--- config.mk ---
export PLATFORM = ihp-sg13g2
export DESIGN_NAME = cronometro_voltas_ctrl
export DESIGN_NICKNAME = d
export VERILOG_FILES = /design/src/rtl/cronometro_voltas_ctrl.sv
export SDC_FILE = /design/constraint.sdc
export NUM_CORES = 1
export LEC_CHECK = 0
export BUFFER_PORTS_ARGS = -buffer_cell sg13g2_buf_2
export CAP_MARGIN = 10
export CORE_MARGIN = 17
export CORE_UTILIZATION = 50
export CTS_BUF_LIST = sg13g2_buf_4 sg13g2_buf_8
export DETAILED_ROUTE_END_ITERATION = 12
export PLACE_DENSITY = 0.72
export SLEW_MARGIN = 0
export SYNTH_ARGS = -nofsm -noshare
export SYNTH_HDL_FRONTEND = slang
export SYNTH_SLANG_ARGS = --single-unit
--- constraint.sdc ---
create_clock -name clk -period 2.15 [get_ports clk]
set_input_delay 0.3225 -clock clk [delete_from_list [all_inputs] [get_ports clk]]
set_output_delay 0.3225 -clock clk [all_outputs]
set_load 0.05 [all_outputs]
--- src/rtl/cronometro_voltas_ctrl.sv ---
// Stopwatch controller: button FSM, BCD tempo counter, tick prescaler and lap FIFO.
// Optional lap FIFO is built only when CRONO_VOLTA_EN is defined.
module cronometro_voltas_ctrl #(
  parameter int DIGITS         = 4,
  parameter int TICK_DIV       = 5000000,
  parameter int LAP_DEPTH      = 4,
  parameter int BTN_ACTIVE_LOW = 1
) (
  input  logic                               clk,
  input  logic                               reset,
  input  logic                               conta,
  input  logic                               pausa,
  input  logic                               para,
  input  logic                               volta,
  input  logic                               ler_volta,
  output logic [1:0]                         estado,
  output logic                               contando,
  output logic                               enable,
  output logic [4*DIGITS-1:0]                tempo,
  output logic                               limite,
  output logic [4*DIGITS-1:0]                volta_dado,
  output logic                               volta_valida,
  output logic                               volta_cheia,
  output logic [$clog2(LAP_DEPTH+1)-1:0]     voltas_qtd
);

  localparam int W  = 4 * DIGITS;
  localparam int QW = $clog2(LAP_DEPTH + 1);
  localparam int PW = $clog2(TICK_DIV);
  localparam logic       REL       = (BTN_ACTIVE_LOW != 0) ? 1'b1 : 1'b0;
  localparam logic [3:0] REL_V     = {4{REL}};
  localparam logic [W-1:0] TEMPO_MAX = {DIGITS{4'h9}};

  typedef enum logic [1:0] {
    INICIO = 2'd0,
    CONTAR = 2'd1,
    PAUSAR = 2'd2,
    PARAR  = 2'd3
  } state_t;

  state_t        state, state_next;
  logic [3:0]    btn_hist, btn_cur, btn_ev;
  logic          para_ev, pausa_ev, conta_ev, volta_ev;
  logic [PW-1:0] presc;
  logic          tick, at_limit;
  logic          presc_clr, tempo_clr, fifo_clr, push_ok;
  logic          contando_d, enable_d;

  // Bit order {volta, conta, pausa, para}; event = held pressed last cycle, released now.
  assign btn_cur  = {volta, conta, pausa, para};
  assign btn_ev   = (btn_hist ^ REL_V) & ~(btn_cur ^ REL_V);
  assign para_ev  = btn_ev[0];
  assign pausa_ev = btn_ev[1];
  assign conta_ev = btn_ev[2];
  assign volta_ev = btn_ev[3];

  assign tick     = (state == CONTAR) && (presc == PW'(TICK_DIV - 1));
  assign at_limit = tick && (tempo == TEMPO_MAX);

  function automatic logic [W-1:0] bcd_inc(input logic [W-1:0] v);
    logic [W-1:0] r;
    logic         c;
    r = v;
    c = 1'b1;
    for (int unsigned i = 0; i < DIGITS; i++) begin
      if (c) begin
        if (r[4*i +: 4] == 4'd9) begin
          r[4*i +: 4] = 4'd0;
        end else begin
          r[4*i +: 4] = r[4*i +: 4] + 4'd1;
          c = 1'b0;
        end
      end
    end
    return r;
  endfunction

  always_ff @(posedge clk or posedge reset) begin
    if (reset) begin
      state    <= INICIO;
      contando <= 1'b0;
      enable   <= 1'b1;
    end else begin
      state    <= state_next;
      contando <= contando_d;
      enable   <= enable_d;
    end
  end

  always_comb begin
    state_next = state;
    presc_clr  = 1'b0;
    tempo_clr  = 1'b0;
    fifo_clr   = 1'b0;
    push_ok    = 1'b0;
    unique case (state)
      INICIO: begin
        if (conta_ev) begin
          state_next = CONTAR;
          presc_clr  = 1'b1;
        end
      end
      CONTAR: begin
        if (para_ev) begin
          state_next = PARAR;
        end else if (pausa_ev) begin
          state_next = PAUSAR;
        end else begin
          if (at_limit) state_next = PARAR;
          push_ok = volta_ev;
        end
      end
      PAUSAR: begin
        if (para_ev)       state_next = PARAR;
        else if (conta_ev) state_next = CONTAR;
      end
      PARAR: begin
        if (para_ev) begin
          state_next = INICIO;
          tempo_clr  = 1'b1;
          fifo_clr   = 1'b1;
        end else if (conta_ev) begin
          state_next = CONTAR;
          tempo_clr  = 1'b1;
          presc_clr  = 1'b1;
          fifo_clr   = 1'b1;
        end
      end
      default: state_next = INICIO;
    endcase
  end

  always_comb begin
    contando_d = (state_next == CONTAR) || (state_next == PAUSAR);
    enable_d   = (state_next != PAUSAR);
  end

  assign estado = state;

  always_ff @(posedge clk or posedge reset) begin
    if (reset) begin
      btn_hist <= REL_V;
      presc    <= '0;
      tempo    <= '0;
      limite   <= 1'b0;
    end else begin
      btn_hist <= btn_cur;
      limite   <= at_limit;
      if (presc_clr)            presc <= '0;
      else if (state == CONTAR) presc <= tick ? '0 : presc + 1'b1;
      if (tempo_clr)                tempo <= '0;
      else if (tick && !at_limit)   tempo <= bcd_inc(tempo);
    end
  end

`ifdef CRONO_VOLTA_EN
  localparam int AW = (LAP_DEPTH > 1) ? $clog2(LAP_DEPTH) : 1;

  logic [W-1:0]  mem [LAP_DEPTH];
  logic [AW-1:0] rd_ptr, wr_ptr;
  logic [QW-1:0] qtd;
  logic          fifo_pop, fifo_push;

  function automatic logic [AW-1:0] ptr_inc(input logic [AW-1:0] p);
    return (p == AW'(LAP_DEPTH - 1)) ? '0 : p + 1'b1;
  endfunction

  // A pop in the same cycle frees the slot, so a full FIFO still accepts the push.
  assign fifo_pop  = ler_volta && (qtd != '0);
  assign fifo_push = push_ok && ((qtd != QW'(LAP_DEPTH)) || fifo_pop);

  always_ff @(posedge clk or posedge reset) begin
    if (reset) begin
      rd_ptr <= '0;
      wr_ptr <= '0;
      qtd    <= '0;
    end else if (fifo_clr) begin
      rd_ptr <= '0;
      wr_ptr <= '0;
      qtd    <= '0;
    end else begin
      if (fifo_push) wr_ptr <= ptr_inc(wr_ptr);
      if (fifo_pop)  rd_ptr <= ptr_inc(rd_ptr);
      qtd <= qtd + QW'(fifo_push) - QW'(fifo_pop);
    end
  end

  always_ff @(posedge clk) begin
    if (fifo_push && !fifo_clr) mem[wr_ptr] <= tempo;
  end

  assign volta_dado   = (qtd != '0) ? mem[rd_ptr] : '0;
  assign volta_valida = (qtd != '0);
  assign volta_cheia  = (qtd == QW'(LAP_DEPTH));
  assign voltas_qtd   = qtd;
`else
  logic unused_volta;
  assign unused_volta = &{1'b0, push_ok, fifo_clr, ler_volta};

  assign volta_dado   = '0;
  assign volta_valida = 1'b0;
  assign volta_cheia  = 1'b0;
  assign voltas_qtd   = '0;
`endif

endmodule

==> metrics.md, run 1 <==
| Metric | Value |
|---|---|
| Outcome | `completed` |
| Filler cell count in the final layout | `~570` |
| Setup skew after layout | `3.04 ps` |
| Routed len/inst | `approximately 24 µm` |
| Total area of multi-input combinational cells | `2610 µm²` |
| Cell count after synthesis | `357` |
| Combinational family with the most area after synthesis | `simple AND/OR/NAND/NOR gates` |
| Maximum fanout along the worst path | `7` |
| Area enclosed by the die boundary | `18700 µm²` |
| Beginning of the worst hold path | `pausa` |
| Slowest stage delay, CP | `~230 ps` |
| Aggregate global routing overflow | `0` |
| Leakage power | `293 nW` |
| Number of detailed-route iterations in the first pass | `4` |
| Later-pin clock latency in the skew report | `230 ps` |
| Main area contributors after synthesis | `dfrbpq_1 44%, nand4_1 4.7%, buf_1 3.8%, nor2_1 3.7%, o21ai_1 3.6%` |
| Final net count | `409` |
| Synth top area share | `~44%` |
| Synthesized-area fraction occupied by and/or/nand/nor cells | `about a third` |
| Endpoint type of the worst setup path | `register` |
| Worst path bufs/invs | `1` |
| Category of cells accounting for the largest share of critical-path delay | `simple AND/OR/NAND/NOR gates` |
| Max-slew violation total from the final report | `0` |
| Placed cells | `391` |
| Post-synth top flop | `dfrbpq_1` |
| Count of nets left with antenna violations after detail routing | `0` |
| Core outline area | `10000 µm²` |
| Area fraction in compound gates after synthesis | `roughly a tenth` |
| Startpoint of the worst-slack reg-to-reg timing path | `presc[14]` |
| Achievable clock frequency | `0.678 GHz` |
| Number of gates given a new drive strength after cts | `0` |
| Final routed DRC violation total | `0` |
| Layout cell share with drive strength beyond 1 | `9.73%` |
| Final Cycle Share | `68.6%` |
| Worst setup SP type | `register` |
| Crit path cell chain | `nor2b_1 > nand4_1 > or2_1 > buf_1 > nor3_1 > mux2_1` |
| Setup TNS after final layout | `0 ps` |
| Total of max-cap violations | `0` |
| Avg Cell Area, Syn | `14.8 µm²` |
| Antenna violations before repair | `0` |
| Post-synthesis xor/xnor area fraction | `2.19%` |
| Endpoint of the worst register-to-register path | `tempo[15]` |
| TritonCTS clock tree | `built` |
| Number of tap cells added at floorplan | `0` |
| Antenna diode count | `0` |
| Half-perimeter wire length of the detailed placement result | `around 7.3 mm` |
| Slew at the pin closest to its max-slew limit | `355 ps` |
| Largest net degree at the start of global routing | `9` |
| Final hold vios | `0` |
| Depth of the critical timing path with buffers and inverters included | `6` |
| Overall power consumption | `2.88 mW` |
| # IOs | `49` |
| Leading cell type in the layout, fill and taps excluded | `dfrbpq_1` |
| Standard-cell row count | `26` |
| Clock root buffer | `buf_4` |
| Maximum vdd drop | `4020 µV` |
| Sequential area share after synthesis | `43.5%` |
| Total area of sequential cells | `approximately 2300 µm²` |
| Routed vias | `2537` |
| Cell with the largest stage delay on the worst path | `dfrbpq_1` |
| Sink count of the clock tree | `47` |
| Distinct cell type count of the synthesized netlist | `33` |
| Commonest non-fill, non-tap cells in the layout | `47 x dfrbpq_1, 27 x nor2_1, 26 x buf_2, 23 x nand4_1, 22 x nand2_1` |
| Final weighted congestion in routability-driven placement | `between 0.4 and 0.5` |
| Post-synth design cell area | `5290 µm²` |
| Number of global-route vias before repair | `2519` |
| Mean number of vias per cell | `6.33` |
| Final setup violating endpoints | `0` |
| Data arrival at the endpoint of the critical path | `roughly 1600 ps` |
| Post-CTS Setup Inserts | `0` |
| Multiplexer share of the synthesized area | `roughly 3.1%` |
| Yosys Warn Count | `1` |
| Slack of the worst reg-to-reg path | `680 ps` |
| Crit path capture | `tempo[15]` |
| Inserted Clock Buffers | `9` |
| Final Routed Wirelength | `roughly 9.6 mm` |
| Non-filler instance count after layout | `401` |
| Logic depth of the worst register-to-register path | `6` |
| Max-fanout violation count | `0` |
| Unrepaired setup endpoints after global routing | `false` |
| Worst hold path class | `primary input to register` |
| Overall fraction of global-route tracks in use | `7.07%` |
| Vertical die dimension | `137 µm` |
| Min Clock Period, post-route | `between 1000 and 1500 ps` |
| Detailed Route Iter0 Violations | `184` |
| Type of the setup path with the least slack | `register to register` |
| Clock transition at the registers of the reported paths | `around 50 ps` |
| Effective utilization at floorplan | `52.7%` |
| Clock H-tree levels | `3` |
| Power per Cell Area | `507 nW/µm²` |
| Cell type with the highest aggregate area in the netlist | `dfrbpq_1` |
| Buffers from clock root to sink, at most | `2` |
| Global-route wire length before repair | `15.7 mm` |
| Total of hold buffers inserted after clock tree synthesis | `0` |
| Worst Setup SP | `presc[14]` |
| Width of the chip | `about 140 µm` |
| Flops & latches, synth | `47` |
| Slew margin rel. | `between 80% and 90%` |
| Syn-to-layout area delta | `7.58%` |
| Required time at the endpoint of the critical path | `2270 ps` |
| Count of buffers from port buffering | `25` |
## cell families (layout without fill, tap and decap cells)
logic type,after synthesis,in the layout
flops,47,47
other cells,1,21
xor+xnor,8,8
mux,9,9
compound gates,54,54
simple gates,185,185
buf+inv,53,77
## worst min path at each step
stage	end	cells after the start
floorplan	presc[5]	2
global placement	presc[5]	2
detailed placement	presc[0]	2
CTS	btn_hist[1]	2
global route	btn_hist[1]	2
finish	btn_hist[1]	2
## metal layers
metal	GRT usage [%]	vias to the layer above	wire, µm
Metal5	0	-	0
Metal4	0	0	221
Metal3	10.3	39	3890
Metal2	19.1	1161	5460
Metal1	-	1337	-
## power breakdown
| group | switching (mW) | internal [mW] |
|---|---|---|
| registers | 0.138 | 1.47 |
| clock network | 0.185 | 0.155 |
| logic | 0.636 | 0.298 |
| total | 0.960 | 1.92 |
## stage by stage
stage	hold WS, ps	util (%)	setup WS [ps]	cell area [µm²]
floorplan	285	-	704	5440
global placement	306	55.3	735	5560
global route	186	56.7	541	5690
CTS	196	56.7	679	5690
finish	211	56.7	676	5690
detailed placement	317	55.3	686	5560
## registers in the layout, summed over array words and instances, names as in the netlist
signal,count
tempo,16
enable,1
estado,2
presc,23
limite,1
contando,1
btn_hist,3
## synth_stat cells, types with 8 or more instances
| cell type | count |
|---|---|
| o21ai_1 | 21 |
| a21oi_1 | 20 |
| nand4_1 | 23 |
| nor3_1 | 11 |
| and2_1 | 16 |
| nor2b_1 | 20 |
| and3_1 | 8 |
| mux2_1 | 9 |
| inv_1 | 20 |
| dfrbpq_1 | 47 |
| nand2_1 | 22 |
| buf_1 | 28 |
| nand2b_1 | 8 |
| nand3_1 | 15 |
| nor2_1 | 27 |
| nand3b_1 | 8 |
## area by class of cell
class	count	share of cell area (%)
tie cells	21	2.68
clock inverters	1	0.0956
flip-flops and latches	47	40.4
inverters	20	1.91
clock buffers	9	2.29
multi-input cells	256	45.8
repair buffers	47	6.82
Note: power is estimated with default switching activity, not from simulation.
==> run 2, diff against run 1 <==
--- a/config.mk
+++ b/config.mk
@@ -5,13 +5,14 @@
 export SDC_FILE = /design/constraint.sdc
 export NUM_CORES = 1
 export LEC_CHECK = 0
+export ABC_AREA = 1
 export BUFFER_PORTS_ARGS = -buffer_cell sg13g2_buf_2
 export CAP_MARGIN = 10
 export CORE_MARGIN = 17
 export CORE_UTILIZATION = 50
 export CTS_BUF_LIST = sg13g2_buf_4 sg13g2_buf_8
 export DETAILED_ROUTE_END_ITERATION = 12
-export PLACE_DENSITY = 0.72
+export PLACE_DENSITY = 0.77
 export SLEW_MARGIN = 0
 export SYNTH_ARGS = -nofsm -noshare
 export SYNTH_HDL_FRONTEND = slang
==> constraint.sdc (replaced) <==
create_clock -name clk -period 1.3 [get_ports clk]
set_input_delay 0.195 -clock clk [delete_from_list [all_inputs] [get_ports clk]]
set_output_delay 0.195 -clock clk [all_outputs]
set_load 0.05 [all_outputs]
==> run 2 against run 1 <==
  * The flow now finishes with violations (setup timing)
  * Design area shrank 1.8%
  * Utilization grew 8.2 points
  * Power grew 70%
  * Clock skew grew 6.0 ps
  * Maximum frequency grew 10%
  * Non-clock buffer count grew 40
  * Largest power group unchanged
==> metrics.md, run 2 <==
| Metric | Value |
|---|---|
| Switching power summed over all nets | `1.54 mW (+61%)` |
| Achievable clock frequency | `0.746 GHz (+10%)` |
| Leading cell type by number of instances after synthesis | `inv_1` |
| Inserted Clock Buffers | `9 (unchanged)` |
| Slack of the worst reg-to-reg path | `-40 ps (-720 ps)` |
| Routed len/inst | `18.7 µm (-21%)` |
| Clock transition at the registers of the reported paths | `50 ps (about the same)` |
| Antenna violations before repair | `0 (unchanged)` |
| Number of tap cells added at floorplan | `0 (unchanged)` |
| Share of total power consumed by net switching | `31.4% (-1.9 points)` |
| Failing checks | `setup timing` |
| Area enclosed by the die boundary | `16800 µm² (-10%)` |
| Largest register by flop count | `presc` |
| Worst setup SP type | `register` |
| Final routed DRC violation total | `0 (unchanged)` |
| Final Routed Wirelength | `8.02 mm (-16%)` |
| # IOs | `49 (unchanged)` |
| Worst hold path class | `primary input to register` |
| Final net count | `431 (+5.4%)` |
| Flops & latches, synth | `47 (unchanged)` |
| Slack of the critical path | `-40.5 ps (-716 ps)` |
| Layout cell share with drive strength beyond 1 | `24.1% (+14 points)` |
| Later-pin clock latency in the skew report | `240 ps (about the same)` |
| Final Cycle Share | `103% (+35 points)` |
| Syn-to-layout area delta | `21.9%` |
| P_int | `3.37 mW (+75%)` |
| Most frequent cells after synthesis | `56 x inv_1, 47 x dfrbpq_1, 46 x nand2_1` |
| Leading cell type in the layout, fill and taps excluded | `inv_1` |
| Final weighted congestion in routability-driven placement | `0.533 (+7.6%)` |
| Endpoint type of the worst setup path | `register` |
| Max-fanout violation count | `0 (unchanged)` |
| Worst Setup SP | `presc[2]` |
| Worst path bufs/invs | `1 (unchanged)` |
| Core outline area | `8620 µm² (-14%)` |
| Mean number of vias per cell | `5.30 (-16%)` |
| Maximum fanout along the worst path | `3 (-4)` |
| Largest regs | `presc: 23 flops, tempo: 16 flops, btn_hist: 3 flops` |
| Overall power consumption | `4.92 mW (+70%)` |
| Required time at the endpoint of the critical path | `1410 ps (-860 ps)` |
| Total of max-cap violations | `0 (unchanged)` |
| Synth top area share | `50.2% (+6.7 points)` |
| Buffers from clock root to sink, at most | `2 (unchanged)` |
| Data arrival at the endpoint of the critical path | `1450 ps (-140 ps)` |
| Sequential area share after synthesis | `50.2% (+6.7 points)` |
| Slew margin rel. | `91.7% (+5.9 points)` |
| TritonCTS clock tree | `built` |
| Half-perimeter wire length of the detailed placement result | `6.03 mm (-17%)` |
| Yosys Warn Count | `1 (unchanged)` |
| Max reg flops | `23 (unchanged)` |
| Standard-cell row count | `24 (-7.7%)` |
| Final setup violating endpoints | `15 (+15)` |
| Slowest stage delay, CP | `200 ps (-30 ps)` |
| Detailed Route Iter0 Violations | `140 (-24%)` |
| Commonest non-fill, non-tap cells in the layout | `54 x inv_1, 50 x buf_1, 37 x dfrbpq_1, 35 x nand2_1, 34 x buf_2` |
| Power per Cell Area | `879 nW/µm² (+74%)` |
| Largest net degree at the start of global routing | `9 (unchanged)` |
| Depth of the critical timing path with buffers and inverters included | `11 (+5)` |
| Outcome | `finished, violations left` |
| Slew at the pin closest to its max-slew limit | `208 ps (-147 ps)` |
| Avg Cell Area, Syn | `13.9 µm² (-6.0%)` |
| Startpoint of the worst-slack reg-to-reg timing path | `presc[2]` |
| Routed vias | `2270 (-11%)` |
| Main area contributors after synthesis | `dfrbpq_1 50%, nand2_1 7.3%, inv_1 6.6%, nor2_1 5.2%, nand3_1 4.4%` |
| Cell with the largest stage delay on the worst path | `dfrbpq_1` |
| Distinct cell type count of the synthesized netlist | `25 (-24%)` |
| Post-synth design cell area | `4590 µm² (-13%)` |
| Number of global-route vias before repair | `2265 (-10%)` |
| Effective utilization at floorplan | `53.2% (+0.53 points)` |
| Final hold vios | `0 (unchanged)` |
| Overall fraction of global-route tracks in use | `6.71% (-0.36 points)` |
| Type of the setup path with the least slack | `register to register` |
| Sequential fraction of design power | `55.8% (about the same)` |
| Category of cells accounting for the largest share of critical-path delay | `simple AND/OR/NAND/NOR gates` |
| Max-slew violation total from the final report | `0 (unchanged)` |
| Crit path capture | `presc[19]` |
| Logic depth of the worst register-to-register path | `11 (+5)` |
| Sink count of the clock tree | `47 (unchanged)` |
| Number of detailed-route iterations in the first pass | `4 (unchanged)` |
| Antenna diode count | `0 (unchanged)` |
| Cell count after synthesis | `329 (-7.8%)` |
| Setup skew after layout | `9.01 ps (+5.97 ps)` |
| Count of nets left with antenna violations after detail routing | `0 (unchanged)` |
| Crit path cell chain | `nand2_2 > nor2b_2 > nand3_1 > nor3_2 > nand4_1 > nor3_2 > buf_2 > nand2_2 > nand2_1 > nand3_1 > o21ai_1` |
| Global-route wire length before repair | `13.1 mm (-16%)` |
| Vertical die dimension | `130 µm (-5.2%)` |
| Clock root buffer | `buf_4` |
| Post-synth top flop | `dfrbpq_1` |
| Final hold slack | `71.9 ps (-139 ps)` |
| Cell type with the highest aggregate area in the netlist | `dfrbpq_1` |
| Combinational share of power | `31.9% (-0.5 points)` |
| Min Clock Period, post-route | `1340 ps (-134 ps)` |
| Maximum vdd drop | `11800 µV (+190%)` |
| Unrepaired setup endpoints after global routing | `true` |
| Clock H-tree levels | `3 (unchanged)` |
| Endpoint of the worst register-to-register path | `presc[19]` |
| Count of buffers from port buffering | `25 (unchanged)` |
| Aggregate global routing overflow | `0 (unchanged)` |
| Width of the chip | `130 µm (-5.2%)` |
| Clock share of power | `12.3% (+0.5 points)` |
| Leakage power | `217 nW (-26%)` |
## run 2: cell types whose count changed after synthesis, moves of 9 or more
cell,previous run,this run
nand4_1,23,8
inv_1,20,56
nand2_1,22,46
mux2_1,9,0
nor2b_1,20,3
and2_1,16,1
## run 2: through the flow
step / TNS [ps] / cell area (µm²) / setup slack (ps) / std cells / utilization [%]
after floorplan: -0.898 / 4750 / -0.898 / 349 / -
after global placement: 0 / 5170 / 5.93 / 394 / 59.9
after detailed placement: -61.0 / 5170 / -61.0 / 394 / 59.9
after CTS: -80.2 / 5410 / -20.4 / 418 / 62.7
after global routing: -3730 / 5590 / -188 / 428 / 64.8
final: -255 / 5590 / -40.5 / 428 / 64.8
## run 2: worst reg2reg max path, delay by kind of cell (launching register included)
kind                   cells  stage delay, ps
AO/OA/AOI/OAI              1              50
buffers and inverters      1             130
flip-flops                 1             200
AND/OR/NAND/NOR            9             850
## run 2: worst min-delay path by stage
| stage | start | end | depth (start not counted) | slack, ps |
|---|---|---|---|---|
| 2_1_floorplan | para | btn_hist[0] | 1 | 250 |
| 3_3_place_gp | tempo[15] | tempo[15] | 1 | 300 |
| 3_5_place_dp | tempo[5] | tempo[5] | 2 | 300 |
| 4_1_cts | para | btn_hist[0] | 2 | 60 |
| 5_1_grt | conta | btn_hist[2] | 2 | 50 |
| 6_report | para | btn_hist[0] | 2 | 70 |
## run 2: cell type report
type	instances	area, µm²
tie	21	152
inverter	57	327
timing repair buffer	87	733
multi-input combinational	201	1890
sequential	47	2320
fill	443	3030
clock buffer	9	131
clock inverter	6	32.7
## run 2: layer usage
metal   wire (µm)  up-vias  GRT usage (%)
Metal5          0        -              0
Metal4        145        0              0
Metal3       3480       42           10.4
Metal2       4400      988           17.3
Metal1          -     1240              -
## run 2: power by group through the flow
stage | Combinational [mW] | Clock [mW] | Sequential (mW)
after floorplan | 0.792 | 0 | 2.98
after global placement | 1.46 | 0 | 2.74
after detailed placement | 1.50 | 0 | 2.75
after CTS | 1.51 | 0.619 | 2.72
after global routing | 1.73 | 0.676 | 2.78
final | 1.57 | 0.603 | 2.74
## run 2: cells by family after synthesis
kind of cell | synth area share (%)
AO/OA/AOI/OAI | 9.37
XOR/XNOR | 1.90
buffers and inverters | 10.4
flip-flops | 50.2
other | 0.158
AND/OR/NAND/NOR | 27.9
## run 2: repair_timing
item | CTS | global route
setup buffers | 9 | 14
pin swaps | 3 | 10
setup endpoints to repair | 8 | 33
resized for setup | 3 | 35
hold buffers | 0 | 0
==> run 3, diff against run 2 <==
--- a/config.mk
+++ b/config.mk
@@ -8,11 +8,12 @@
 export ABC_AREA = 1
 export BUFFER_PORTS_ARGS = -buffer_cell sg13g2_buf_2
 export CAP_MARGIN = 10
+export CORE_ASPECT_RATIO = 1.2
 export CORE_MARGIN = 17
-export CORE_UTILIZATION = 50
+export CORE_UTILIZATION = 45
 export CTS_BUF_LIST = sg13g2_buf_4 sg13g2_buf_8
 export DETAILED_ROUTE_END_ITERATION = 12
-export PLACE_DENSITY = 0.77
+export PLACE_DENSITY = 0.7
 export SLEW_MARGIN = 0
 export SYNTH_ARGS = -nofsm -noshare
 export SYNTH_HDL_FRONTEND = slang
==> run 3 against run 2 <==
  * The flow still finishes with violations (setup timing)
  * Non-clock buffer count did not move
  * Wire length increased by 3.6%
  * Maximum frequency decreased by 4.6%
  * Utilization shrank 6.6 points
==> metrics.md, run 3 (synthesized netlist as in run 2, its figures left out) <==
| Metric | Value |
|---|---|
| Routed len/inst | `19.4 µm (+3.4%)` |
| Overall fraction of global-route tracks in use | `6.31% (-0.40 points)` |
| Achievable clock frequency | `0.712 GHz (-4.6%)` |
| Layout cell share with drive strength beyond 1 | `26.1% (+2.0 points)` |
| Worst setup slack before clock tree synthesis | `-20.2 ps (+40.8 ps)` |
| Count of buffers from port buffering | `25 (unchanged)` |
| Max-slew violation total from the final report | `0 (unchanged)` |
| Total of max-cap violations | `0 (unchanged)` |
| Number of detailed-route iterations in the first pass | `4 (unchanged)` |
| Number of tap cells added at floorplan | `0 (unchanged)` |
| Largest register by flop count | `presc` |
| Slew margin rel. | `90.4% (-1.3 points)` |
| Core outline area | `9700 µm² (+13%)` |
| Inserted Clock Buffers | `9 (unchanged)` |
| Clock root buffer | `buf_4` |
| Antenna diode count | `0 (unchanged)` |
| Startpoint of the worst-slack reg-to-reg timing path | `presc[3]` |
| Antenna violations before repair | `0 (unchanged)` |
| Leading cell type in the layout, fill and taps excluded | `inv_1` |
| Detailed Route Iter0 Violations | `183 (+31%)` |
| Clock transition at the registers of the reported paths | `50 ps (about the same)` |
| Leakage power | `275 nW (+27%)` |
| Power per Cell Area | `879 nW/µm² (about the same)` |
| Final routed DRC violation total | `0 (unchanged)` |
| Slack of the worst reg-to-reg path | `-100 ps (-60 ps)` |
| Maximum vdd drop | `5970 µV (-50%)` |
| Width of the chip | `126 µm (-2.8%)` |
| Type of the setup path with the least slack | `register to register` |
| Filler cell count in the final layout | `561 (+27%)` |
| Max-fanout violation count | `0 (unchanged)` |
| Worst setup SP type | `register` |
| Non-filler instance count after layout | `429 (+0.23%)` |
| Effective utilization at floorplan | `47.3% (-5.9 points)` |
| Endpoint type of the worst setup path | `register` |
| Number of global-route vias before repair | `2250 (-0.66%)` |
| Worst hold path class | `primary input to register` |
| Later-pin clock latency in the skew report | `230 ps (about the same)` |
| Final Routed Wirelength | `8.31 mm (+3.6%)` |
| Placed cells | `396 (+0.51%)` |
| Global-route wire length before repair | `13.2 mm (+0.72%)` |
| Aggregate global routing overflow | `0 (unchanged)` |
| Unrepaired setup endpoints after global routing | `true` |
| TritonCTS clock tree | `built` |
| Slack of the critical path | `-105 ps (-64.2 ps)` |
| Beginning of the worst hold path | `conta` |
| Largest net degree at the start of global routing | `9 (unchanged)` |
| Final Cycle Share | `108% (+4.9 points)` |
| Required time at the endpoint of the critical path | `1420 ps (about the same)` |
| Buffers from clock root to sink, at most | `2 (unchanged)` |
| Final net count | `431 (unchanged)` |
| Setup skew after layout | `4.15 ps (-4.86 ps)` |
| Commonest non-fill, non-tap cells in the layout | `53 x inv_1, 51 x buf_1, 36 x nand2_1, 31 x dfrbpq_1, 30 x buf_2` |
| Standard-cell row count | `28 (+17%)` |
| Max reg flops | `23 (unchanged)` |
| Final hold vios | `0 (unchanged)` |
| # IOs | `49 (unchanged)` |
| Outcome | `finished, violations left` |
| Sink count of the clock tree | `47 (unchanged)` |
| Largest regs | `presc: 23 flops, tempo: 16 flops, btn_hist: 3 flops` |
| Worst Setup SP | `presc[3]` |
| Routed vias | `2282 (+0.53%)` |
| Final setup violating endpoints | `14 (-1)` |
| Clock H-tree levels | `3 (unchanged)` |
| Half-perimeter wire length of the detailed placement result | `6.19 mm (+2.6%)` |
| Slew at the pin closest to its max-slew limit | `241 ps (+32.9 ps)` |
| Failing checks | `setup timing` |
| Vertical die dimension | `145 µm (+11%)` |
| Count of nets left with antenna violations after detail routing | `0 (unchanged)` |
| Total of hold buffers inserted after clock tree synthesis | `0 (unchanged)` |
| Maximum fanout along the worst path | `6 (+3)` |
| Final weighted congestion in routability-driven placement | `0.474 (-11%)` |
| Syn-to-layout area delta | `23.1%` |
| Mean number of vias per cell | `5.32 (+0.29%)` |
| Area enclosed by the die boundary | `18200 µm² (+8.3%)` |
| Min Clock Period, post-route | `1400 ps (+64.2 ps)` |
| Data arrival at the endpoint of the critical path | `1520 ps (+70 ps)` |
## run 3: cell types whose count changed in the layout (fill, tap and decap cells not counted), moves of 2 or more
| cell | delta |
|---|---|
| a21oi_1 | -2 |
| a21oi_2 | +2 |
| buf_2 | -4 |
| buf_4 | +2 |
| dfrbpq_1 | -6 |
| dfrbpq_2 | +6 |
## run 3: power breakdown
group / switching [mW] / internal, mW
combinational: 0.985 / 0.586
clock: 0.326 / 0.271
sequential: 0.232 / 2.57
total: 1.54 / 3.42
## run 3: layout make-up
cell class	instances	area (µm²)	share of cell area, %
Sequential cell	47	2330	41.3
Multi-Input combinational cell	201	1910	33.7
Timing Repair Buffer	87	757	13.4
Inverter	57	334	5.91
Tie cell	21	152	2.70
Clock buffer	9	131	2.31
Clock inverter	7	38.1	0.675
## run 3: final timing paths
path                               end  depth (start not counted)
min in group asynchronous     tempo[0]                          2
hold / removal             btn_hist[2]                          2
setup reg to reg             presc[21]                         11
hold reg to reg              tempo[15]                          1
setup / recovery             presc[21]                         11
max in group asynchronous    presc[19]                          4
## run 3: through the flow
step	utilization (%)	total power [mW]	hold slack (ps)	instance area, µm²	TNS [ps]
global placement	53.4	4.21	301	5180	-11.0
global route	58.2	5.25	47.8	5650	-3900
floorplan	-	3.77	246	4750	-0.898
CTS	55.6	4.85	60.3	5390	-103
detailed placement	53.4	4.24	305	5180	-27.1
finish	58.2	4.97	70.8	5650	-742
## run 3: metal layers
| layer | share of wire [%] | routed length (µm) | vias up | GRT usage (%) |
|---|---|---|---|---|
| Metal1 | - | - | 1246 | - |
| Metal5 | 0.46 | 38 | - | 0 |
| Metal4 | 2.9 | 237 | 3 | 0 |
| Metal2 | 58 | 4850 | 982 | 17.2 |
| Metal3 | 38 | 3190 | 51 | 8.97 |
## run 3: repair_timing
| action | CTS | global route |
|---|---|---|
| setup buffers | 2 | 16 |
| pin swaps | 11 | 21 |
| endpoints found under the setup margin | 9 | 32 |
| resized for setup | 7 | 44 |
## run 3: critical path, stage by stage (launching register included)
cell and delay (ps):
dfrbpq_2 190, nand2_2 50, nor2b_2 50, nand3_1 80
buf_4 90, nor3_2 100, nand4_1 170, nor3_2 220
nand3_1 140, buf_1 100, nand3_1 50, o21ai_1 60
